## config.mk

```make
export PLATFORM = asap7
export DESIGN_NAME = muldiv_seq
export DESIGN_NICKNAME = d
export VERILOG_FILES = /design/src/rtl/muldiv_seq.sv
export SDC_FILE = /design/constraint.sdc
export NUM_CORES = 1
export LEC_CHECK = 0
export ABC_AREA = 0
export BUFFER_PORTS_ARGS = -buffer_cell BUFx4_ASAP7_75t_R
export CORE_MARGIN = 1.2
export CORE_UTILIZATION = 30
export CORNER = WC
export CTS_CLUSTER_SIZE = 25
export DETAILED_ROUTE_END_ITERATION = 8
export PLACE_DENSITY = 0.57
export SKIP_CTS_REPAIR_TIMING = 1
export SYNTH_ARGS = -nofsm -noshare
export SYNTH_HDL_FRONTEND = slang
export SYNTH_SLANG_ARGS = --single-unit
export TNS_END_PERCENT = 30
```

## constraint.sdc

```tcl
# times in ps, capacitances in fF
create_clock -name clk -period 1095 [get_ports clk]
set_clock_uncertainty 10 [all_clocks]
set_input_delay 164.25 -clock clk [delete_from_list [all_inputs] [get_ports clk]]
set_output_delay 164.25 -clock clk [all_outputs]
set_load 0.5 [all_outputs]
```

## src/rtl/muldiv_seq.sv

```systemverilog
// Sequential 32-bit unsigned multiply (shift-add) and divide (restoring).
// All 32-bit add/sub work goes through an external add/sub unit on the as_* port.
module muldiv_seq (
    input  logic        clk,
    input  logic        rst,
    input  logic        start,
    input  logic        op,
    input  logic [31:0] a,
    input  logic [31:0] b,
    output logic        busy,
    output logic        done,
    output logic [31:0] hi,
    output logic [31:0] lo,
    output logic        div_by_zero,
    output logic        as_add,
    output logic [31:0] as_num1,
    output logic [31:0] as_num2,
    input  logic [31:0] as_result
);

    typedef enum logic [1:0] {IDLE, RUN, DONE} state_t;

    state_t      state_q, state_d;
    logic [4:0]  cnt_q, cnt_d;
    logic        op_q, op_d;
    logic [31:0] a_q, a_d, b_q, b_d;
    logic [31:0] acc_hi_q, acc_hi_d, acc_lo_q, acc_lo_d;
    logic [31:0] hi_q, hi_d, lo_q, lo_d;
    logic        dbz_q, dbz_d;

    logic        accept, dz, carry, borrow;
    logic [31:0] t;

    assign accept = (state_q == IDLE) && start;
    assign dz     = op && (b == 32'd0);
    // Divide step operand: remainder shifted left, next dividend bit shifted in.
    assign t      = {acc_hi_q[30:0], acc_lo_q[31]};
    assign carry  = (acc_hi_q[31] & a_q[31]) |
                    ((acc_hi_q[31] | a_q[31]) & ~as_result[31]);
    assign borrow = ~acc_hi_q[31] &
                    ((~t[31] & b_q[31]) |
                     (~(t[31] ^ b_q[31]) & as_result[31]));

    always_ff @(posedge clk or posedge rst) begin
        if (rst) begin
            state_q <= IDLE;
        end else begin
            state_q <= state_d;
        end
    end

    always_comb begin
        state_d = state_q;
        unique case (state_q)
            IDLE:    if (start) state_d = dz ? DONE : RUN;
            RUN:     if (cnt_q == 5'd31) state_d = DONE;
            DONE:    state_d = IDLE;
            default: state_d = IDLE;
        endcase
    end

    always_comb begin
        busy    = (state_q != IDLE);
        done    = (state_q == DONE);
        as_add  = 1'b1;
        as_num1 = 32'd0;
        as_num2 = 32'd0;
        if (state_q == RUN) begin
            if (op_q) begin
                as_add  = 1'b0;
                as_num1 = t;
                as_num2 = b_q;
            end else begin
                as_num1 = acc_hi_q;
                as_num2 = a_q;
            end
        end
    end

    always_comb begin
        cnt_d    = cnt_q;
        op_d     = op_q;
        a_d      = a_q;
        b_d      = b_q;
        acc_hi_d = acc_hi_q;
        acc_lo_d = acc_lo_q;
        hi_d     = hi_q;
        lo_d     = lo_q;
        dbz_d    = dbz_q;
        if (accept) begin
            op_d     = op;
            a_d      = a;
            b_d      = b;
            cnt_d    = 5'd0;
            acc_hi_d = 32'd0;
            acc_lo_d = op ? a : b;
            dbz_d    = dz;
            if (dz) begin
                hi_d = a;
                lo_d = 32'hFFFF_FFFF;
            end
        end else if (state_q == RUN) begin
            cnt_d = cnt_q + 5'd1;
            if (op_q) begin
                acc_hi_d = borrow ? t : as_result;
                acc_lo_d = {acc_lo_q[30:0], ~borrow};
            end else if (acc_lo_q[0]) begin
                {acc_hi_d, acc_lo_d} = {carry, as_result, acc_lo_q[31:1]};
            end else begin
                {acc_hi_d, acc_lo_d} = {1'b0, acc_hi_q, acc_lo_q[31:1]};
            end
            if (cnt_q == 5'd31) begin
                hi_d = acc_hi_d;
                lo_d = acc_lo_d;
            end
        end
    end

    always_ff @(posedge clk or posedge rst) begin
        if (rst) begin
            cnt_q    <= 5'd0;
            op_q     <= 1'b0;
            a_q      <= 32'd0;
            b_q      <= 32'd0;
            acc_hi_q <= 32'd0;
            acc_lo_q <= 32'd0;
            hi_q     <= 32'd0;
            lo_q     <= 32'd0;
            dbz_q    <= 1'b0;
        end else begin
            cnt_q    <= cnt_d;
            op_q     <= op_d;
            a_q      <= a_d;
            b_q      <= b_d;
            acc_hi_q <= acc_hi_d;
            acc_lo_q <= acc_lo_d;
            hi_q     <= hi_d;
            lo_q     <= lo_d;
            dbz_q    <= dbz_d;
        end
    end

    assign hi          = hi_q;
    assign lo          = lo_q;
    assign div_by_zero = dbz_q;

endmodule

```

Yosys cells after proc, flatten, opt, wreduce, memory -nomap -nowiden --
Cells that the tools add are included. W data, S select, Z words.
Storage, ports and cells: register bits 201, input port bits 100, output and inout bits 132, logic and storage cells 70
Operators by class: add/sub/neg operators 1, equality and inequality tests 6, multiplexer cells 30, bitwise logic cells 14, reductions and logical operators 9
Operators by type and width (count):
- $mux W32 | 22
- $logic_not A32 Y1 | 1
- $mux W5 | 2
- $mux W2 | 3
- $reduce_bool A2 Y1 | 3
- $add A5 B1 Y5 const B | 1
- $and A1 B1 Y1 | 5
- $eq A5 B5 Y1 const B | 1
- $not A1 Y1 | 5
- $ne A2 B2 Y1 const B | 2
- $pmux W2 S2 | 1
- $or A1 B1 Y1 | 3
- $reduce_and A3 Y1 | 1
- $eq A2 B1 Y1 const B | 1
- $eq A2 B2 Y1 const B | 1
- $logic_and A1 B1 Y1 | 2
- $logic_not A2 Y1 | 1
- $mux W1 | 2
- $ne A2 B1 Y1 const B | 1
- $reduce_and A2 Y1 | 1
- $xor A1 B1 Y1 | 1

Depth between registers and ports, before layout --
Gate-level depths: netlist of run 1.
depth in word-level cells 10, mapped depth 8, gate-level depth less buffers 6

Least setup slack after synthesis of run 1 --
OpenSTA, ideal clock, no wires.
path type input port to flip-flop, start point in op, end point reg lo_q[13] (netlist: lo[13]), setup time 34.2 ps, arrival 505.8 ps, path slack 545.0 ps, cell stages on the path 7, cells stage by stage BUFx3 INVx1 OR5x1 NOR3x2 BUFx2 AO211x2 OA21x2
On the way: word-level cells in the longest chain between the ends 3
RTL lines:
- start: declaration | RTL line 7 | input logic op,
- $logic_and A1 B1 Y1 | RTL line 35 | assign dz = op && (b == 32'd0);
- $ne A2 B1 Y1 (no line)
- $reduce_and A3 Y1 (no line)
- end signal: assignment | RTL line 138 | lo_q <= lo_d;
- end: declaration | RTL line 28 | logic [31:0] hi_q, hi_d, lo_q, lo_d;
Every way passes these cells. A chain may end at the register's enable or synchronous reset.

Final worst setup path of run 1 --
start point reg op_q, end point out as_num1[28]
On the way: word-level cells in the longest chain between the ends 2
RTL lines:
- start: declaration | RTL line 25 | logic op_q, op_d;
- start signal: assignment | RTL line 132 | op_q <= op_d;
- $mux W32 | RTL line 69 | if (op_q) begin
- $mux W32 | RTL line 68 | if (state_q == RUN) begin
- end: declaration | RTL line 16 | output logic [31:0] as_num1,
Every way passes these cells.

==> results of run 1 <==
layout make-up:
type	count	area, sq um
clock buffers	19	5.16
tie cells	201	8.79
clock inverters	7	1.18
flip-flops and latches	201	76.2
repair buffers	251	25.5
multi-input cells	849	97.7
fillers	3163	410
well taps	233	6.79
inverters	172	7.67
logic make-up (layout without fill, tap and decap cells):
group	after synthesis	after routing	share of synthesized area (%)
flops	201	201	39.0
xor+xnor	2	2	0.164
fa+ha+maj	2	2	0.134
simple gates	348	348	17.0
other cells	1	201	0.0224
compound gates	497	497	32.8
buf+inv	360	449	10.9
registers in the layout, summed over array words and instances, names as in the netlist:
register,cells
a_q,32
lo,32
b_q,32
cnt_q,5
hi,32
acc_hi_q,32
acc_lo_q,32
op_q,1
div_by_zero,1
state_q,2
path summary, 6_finish.rpt:
path	to	slack, ps	depth (start not counted)
setup / recovery	as_num1[28]	244	6
hold / removal	acc_lo_q[6]	74	1
setup reg to reg	hi[22]	326	5
hold reg to reg	acc_lo_q[6]	74	1
max in group asynchronous	acc_hi_q[17]	750	3
min in group asynchronous	lo[4]	83	2
report_power, final:
part           switching, mW  total, mW  leakage (nW)  internal, mW
clock                 0.0693      0.150           124        0.0807
combinational          0.296      0.665          1530         0.367
sequential            0.0612      0.357           493         0.296
total                  0.426       1.17          2150         0.744
placed cells by master (no fill, tap or decap), types with 5 or more instances in the layout:
master,synthesis,layout
BUFx4,0,231
DFFASRHQNx1,201,201
TIEHIx1,1,201
INVx1,171,168
NAND2x1,155,155
AO21x1,103,102
OA21x2,85,85
OA211x2,82,82
AND2x2,69,69
AO211x2,48,48
AO32x1,47,47
NOR2x1,37,37
AOI21x1,36,36
NAND3x1,32,32
OA31x2,31,31
AO22x1,29,29
OR2x2,24,24
OR3x1,20,20
OAI21x1,18,18
AOI211x1,15,15
BUFx16f,0,12
BUFx2,183,8
BUFx3,4,5
routing by layer:
layer  track usage [%]  up-vias  wire, um  part of all wire (%)
M1                   -     5112         -                     -
M2                20.6     8316      2300                    41
M3                16.1      875      2550                    45
M4                3.00      157       594                    11
M5                1.87        0       215                   3.8
M6                   0        0         0                     0
M7                   0        -         0                     0
per-stage QoR:
step | power (mW) | hold slack, ps
finish | 1.17 | 74.2
floorplan | 0.866 | 70.9
CTS | 1.18 | 74.0
detailed placement | 1.03 | 74.1
global route | 1.22 | 71.9
global placement | 1.02 | 74.0
==> results.md, run 1 <==
- Clock transition at path regs: 23 ps
- Num CTS Buffers: 15
- Placement Setup Slack: 220 ps
- Power Density: 5120 nW/um^2
- Worst slew pin tran: 313 ps
- Syn avg cell area: between 0.1 and 0.15 sq um
- RSZ-0062 raised after global routing: false
- Mapped Cells: 1411
- CP Cell Sequence: BUFx2 -> INVx4 -> BUFx6f -> NAND2x1 -> OA211x2 -> BUFx4
- Buf/Inv on CP: 4
- Outcome: finished, final reports clean
- Core Region: 639 sq um
- Max_slew headroom: 2.10%
- IO buf count: 231
- Final Core Density: 35.9%
- CTS Root Cell: BUFx8
- Finished Layout Cells: 1933
- Routed vias/inst: 7.48
- CTS tree: built
- I/O pins: roughly 230
- Crit path max-delay family: buffers and inverters
- Synth top area share: 39.0%
- Die H: approximately 28 um
- All-Layer GR Usage: between 8 and 9%
- DP Cell Count: about 1900
- Fin crit period: approximately 850 ps
- Final setup viols: 0
- R2R Path Start: state_q[1]
- Crit path DAT: 677 ps
- Hold Crit Start: acc_lo_q[6]
- Yosys warnings: 1
- Leading area contributor after synthesis: DFFASRHQNx1
- Period utilization: around 80%
- Critical Path Fanout Max: 98
- Drt initial violations: 342
- Sequential area share after synthesis: about two fifths
- Placed inst area: 223 sq um
- Yosys reg bits: 201
- DRC Markers: 0
- Antenna-violating nets left: 0
- Vias in the first global route: 12663
- Synthesized cell area: 195 sq um
- Max-cap viol count: 0
- CTS H-tree depth: 1
- Global-route wire length before repair: roughly 8.1 mm
- Largest cells by area after synthesis: DFFASRHQNx1, NAND2x1, BUFx2
- Routed len/inst: 2.92 um
- Drt pass-1 iters: 4
- Row count: 93
- Total Nets Final: between 1500 and 2000
- Worst-skew pair later-pin latency: 121 ps
- Worst hold path class: flop to flop
- Max incr delay on CP: 106 ps
- DIE AREA: 779 sq um
- Fin. max-slew vios: 0
- Area Overhead vs Synth: 17.3%
- Critical Setup Path Class: flop to output pin
- Inserted Diodes: 0
- Most common cell in the synthesized netlist: DFFASRHQNx1
- Via count: 14460
- CTS max path bufs: 3
- Req. time, crit path: between 900 and 1000 ps
- Post-route setup slack: 244 ps
- Ys async rst share: 100%
- Leak: roughly 2100 nW
- Primary FF master, synth: DFFASRHQNx1
- Layout cell share with drive strength beyond 1: approximately 37%
- Largest net degree at the start of global routing: between 100 and 150
- Grt ovf: 0
- Type of origin of the critical path: flop
- Setup TNS: 0 ps
- Clock sinks: approximately 200
- Hold Fails Final Rpt: 0
- Starting density of the core: a little under a third
- Count of cell types in the netlist: 34
- Crit. Startpoint: op_q
- Synth cell count leaders: DFFASRHQNx1, BUFx2, INVx1
- Slowest CP cell: BUFx6f
- Crit. End Element: output pin
- Die width: 27.9 um
- Worst vdd ir: 1.63 mV
- Hpwl dp: 4.10 mm
- Final Cell Area: approximately 230 sq um
- Final WL: about 5.7 mm
- Fmax: 1170 MHz
- Routability cong.: 0.549
Power figures use the tool's default switching activity.
==> inputs of run 2 (changes only) <==
--- a/config.mk
+++ b/config.mk
@@ -5,14 +5,14 @@
 export SDC_FILE = /design/constraint.sdc
 export NUM_CORES = 1
 export LEC_CHECK = 0
-export ABC_AREA = 0
+export ABC_AREA = 1
 export BUFFER_PORTS_ARGS = -buffer_cell BUFx4_ASAP7_75t_R
 export CORE_MARGIN = 1.2
 export CORE_UTILIZATION = 30
 export CORNER = WC
 export CTS_CLUSTER_SIZE = 25
 export DETAILED_ROUTE_END_ITERATION = 8
-export PLACE_DENSITY = 0.57
+export PLACE_DENSITY = 0.55
 export SKIP_CTS_REPAIR_TIMING = 1
 export SYNTH_ARGS = -nofsm -noshare
 export SYNTH_HDL_FRONTEND = slang
==> constraint.sdc (replaced) <==
# times in ps, capacitances in fF
create_clock -name clk -period 800 [get_ports clk]
set_clock_uncertainty 10 [all_clocks]
set_input_delay 120 -clock clk [delete_from_list [all_inputs] [get_ports clk]]
set_output_delay 120 -clock clk [all_outputs]
set_load 0.5 [all_outputs]
==> run 2 against run 1 <==
  * Sequential share of layout area is 0.47 points higher
  * Cell count is 3.5% higher
  * Synthesized cell count is 2.8% higher
  * Critical path depth is 1 lower
  * Utilization is 0.42 points higher
  * Power is 46% higher
  * Via count is 0.29% higher
  * Flip-flop and latch count stayed put
  * Largest cell class unchanged
==> results.md, run 2 <==
- R2r setup slk: 149 ps (was 326 ps)
- Max-cap viol count: 0 (unchanged)
- Most common cell in the synthesized netlist: DFFASRHQNx1 (unchanged)
- CTS Root Cell: BUFx8 (unchanged)
- CTS H-tree depth: 1 (unchanged)
- Via count: 14502 (was 14460)
- Fillers: 3096 (was 3163)
- IO buf count: 231 (unchanged)
- Yosys reg bits: 201 (unchanged)
- Leak: 2120 nW (was 2150 nW)
- Antenna-violating nets left: 0 (unchanged)
- Grt ovf: 0 (unchanged)
- DRC Markers: 0 (unchanged)
- Final WL: 5.48 mm (was 5.65 mm)
- Power Density: 7600 nW/um^2 (was 5120 nW/um^2)
- Count of cell types in the netlist: 28 (was 34)
- Drt initial violations: 313 (was 342)
- Routability cong.: 0.550 (was 0.549)
- Setup TNS: 0 ps (unchanged)
- Worst vdd ir: 3.27 mV (was 1.63 mV)
- Fin crit period: 724 ps
- Leading area contributor after synthesis: DFFASRHQNx1 (unchanged)
- Drt pass-1 iters: 4 (unchanged)
- Most frequent cells in the layout: BUFx4, DFFASRHQNx1, TIEHIx1 (unchanged)
- Largest cells by area after synthesis: DFFASRHQNx1, AO21x1, NAND2x1 (was DFFASRHQNx1, NAND2x1, BUFx2)
- All-Layer GR Usage: 8.48% (was 8.46%)
- Clock sinks: 201 (unchanged)
- Type of origin of the critical path: flop (unchanged)
- Critical Path Fanout Max: 20 (was 98)
- Largest net degree at the start of global routing: 79 (was 109)
- Routed len/inst: 2.74 um (was 2.92 um)
- CTS max path bufs: 3 (unchanged)
- GR peak layer: M2 (unchanged)
- Mapped Cells: 1451 (was 1411)
- Crit. End Element: output pin (unchanged)
- Layout cell share with drive strength beyond 1: 22.2% (was 36.9%)
- Starting density of the core: 30.4% (was 30.6%)
- Routed vias/inst: 7.25 (was 7.48)
- Outcome: finished, final reports clean (unchanged)
- Synth cell count leaders: DFFASRHQNx1, AO21x1, NAND2x1 (was DFFASRHQNx1, BUFx2, INVx1)
- Req. time, crit path: 670 ps (was 921 ps)
- M3 Track Usage GR: 15.6% (was 16.1%)
- Core Region: 622 sq um (was 639 sq um)
- Critical Setup Path Class: flop to output pin (unchanged)
- Clock transition at path regs: 23 ps (about the same)
- CTS tree: built (unchanged)
- Fmax: 1380 MHz
- Most common cell after layout, fill and taps aside: BUFx4 (unchanged)
- Vias in the first global route: 12624 (was 12663)
- GR Util M4: 2.58% (was 3.00%)
- Row count: 92 (was 93)
- Die H: 27.5 um (was 27.9 um)
- Sequential area share after synthesis: 40.2% (was 39.0%)
- Synthesized cell area: 189 sq um (was 195 sq um)
- RSZ-0062 raised after global routing: false (unchanged)
- I/O pins: 232 (unchanged)
- GR Util M2: 21.9% (was 20.6%)
- Max_slew headroom: 15.6% (was 2.10%)
- Syn avg cell area: 0.131 sq um (was 0.138 sq um)
- Hpwl dp: 4.12 mm (was 4.10 mm)
- DIE AREA: 758 sq um (was 779 sq um)
- Num CTS Buffers: 14 (was 15)
- Inserted Diodes: 0 (unchanged)
- Die width: 27.5 um (was 27.9 um)
- Synth top area share: 40.2% (was 39.0%)
- Crit path DAT: 594 ps (was 677 ps)
- Yosys warnings: 1 (unchanged)
- Placement Setup Slack: 189 ps (was 220 ps)
- Final setup viols: 0 (unchanged)
- Period utilization: 90.5%
- Worst slew pin tran: 270 ps (was 313 ps)
- Worst-skew pair later-pin latency: 118 ps (was 121 ps)
- Total Nets Final: 1910 (was 1791)
- Ys async rst share: 100% (unchanged)
- Global-route wire length before repair: 8.05 mm (was 8.09 mm)
- Hold Fails Final Rpt: 0 (unchanged)
- Worst hold path class: input port to async pin (was flop to flop)
- Primary FF master, synth: DFFASRHQNx1 (unchanged)
- Fin. max-slew vios: 0 (unchanged)
- Area Overhead vs Synth: 19.2% (was 17.3%)
- Post-route setup slack: 75.6 ps (was 244 ps)
[run 2: changes by cell type after synthesis, moves of 44 or more]
cell,delta
AND2x2,-67
OA21x2,-52
AOI21x1,+69
AO21x1,+78
OA211x2,-55
AO32x1,-44
OAI21x1,+82
NOR2x1,+138
AO211x2,-48
BUFx2,-87
[run 2: worst paths after layout]
kind / to / cells past startpoint / start
setup reg to reg: acc_lo_q[23] / 6 / state_q[0]
max in group asynchronous: b_q[25] / 3 / rst
setup / recovery: as_num1[30] / 5 / state_q[0]
hold / removal: a_q[4] / 2 / rst
min in group clk: a_q[30] / 2 / a[30]
hold reg to reg: div_by_zero / 1 / div_by_zero
[run 2: final cells by class]
cell class / count / area, sq um / area share, %
clock buffer: 19 / 4.80 / 2.12
inverter: 173 / 7.79 / 3.45
tie: 201 / 8.79 / 3.89
timing repair buffer: 266 / 26.8 / 11.9
clock inverter: 4 / 0.569 / 0.252
multi-input combinational: 953 / 95.5 / 42.3
tap: 184 / 5.37 / 2.38
sequential: 201 / 76.2 / 33.7
[run 2: kinds of logic after synthesis]
group / after synthesis / synth area share, %
AOI/OAI and AO/OA: 508 / 29.1
and+or+nand+nor: 444 / 21.2
buffers and inverters: 296 / 9.31
DFF: 201 / 40.2
adders and majority gates: 1 / 0.0693
other: 1 / 0.0231
[run 2: critical path, stage by stage (launching register included)]
cell and delay [ps]:
DFFASRHQNx1 121, INVx1 58, AND3x1 113, BUFx3 85, AO21x1 52, BUFx4 40
[run 2: where the power goes]
| part | switching [mW] | internal [mW] | total, mW |
|---|---|---|---|
| Combinational | 0.546 | 0.484 | 1.03 |
| Clock | 0.0894 | 0.0992 | 0.189 |
| Sequential | 0.0900 | 0.405 | 0.495 |
| Total | 0.725 | 0.988 | 1.72 |
[run 2: through the flow]
| stage | power [mW] | hold slack, ps | area, sq um | std cells | util [%] |
|---|---|---|---|---|---|
| floorplan | 1.28 | 70.6 | 198 | 1651 | - |
| global placement | 1.53 | 75.0 | 220 | 1978 | 35.4 |
| global route | 1.80 | 29.2 | 226 | 2001 | 36.3 |
| finish | 1.72 | 33.9 | 226 | 2001 | 36.3 |
| CTS | 1.73 | 32.1 | 226 | 2001 | 36.3 |
| detailed placement | 1.54 | 75.4 | 220 | 1978 | 35.4 |
[run 2: layer usage]
metal	wire length, um	vias up
M1	-	5227
M2	2370	8293
M3	2430	846
M4	524	132
M5	151	4
M6	0	0
M7	0	-
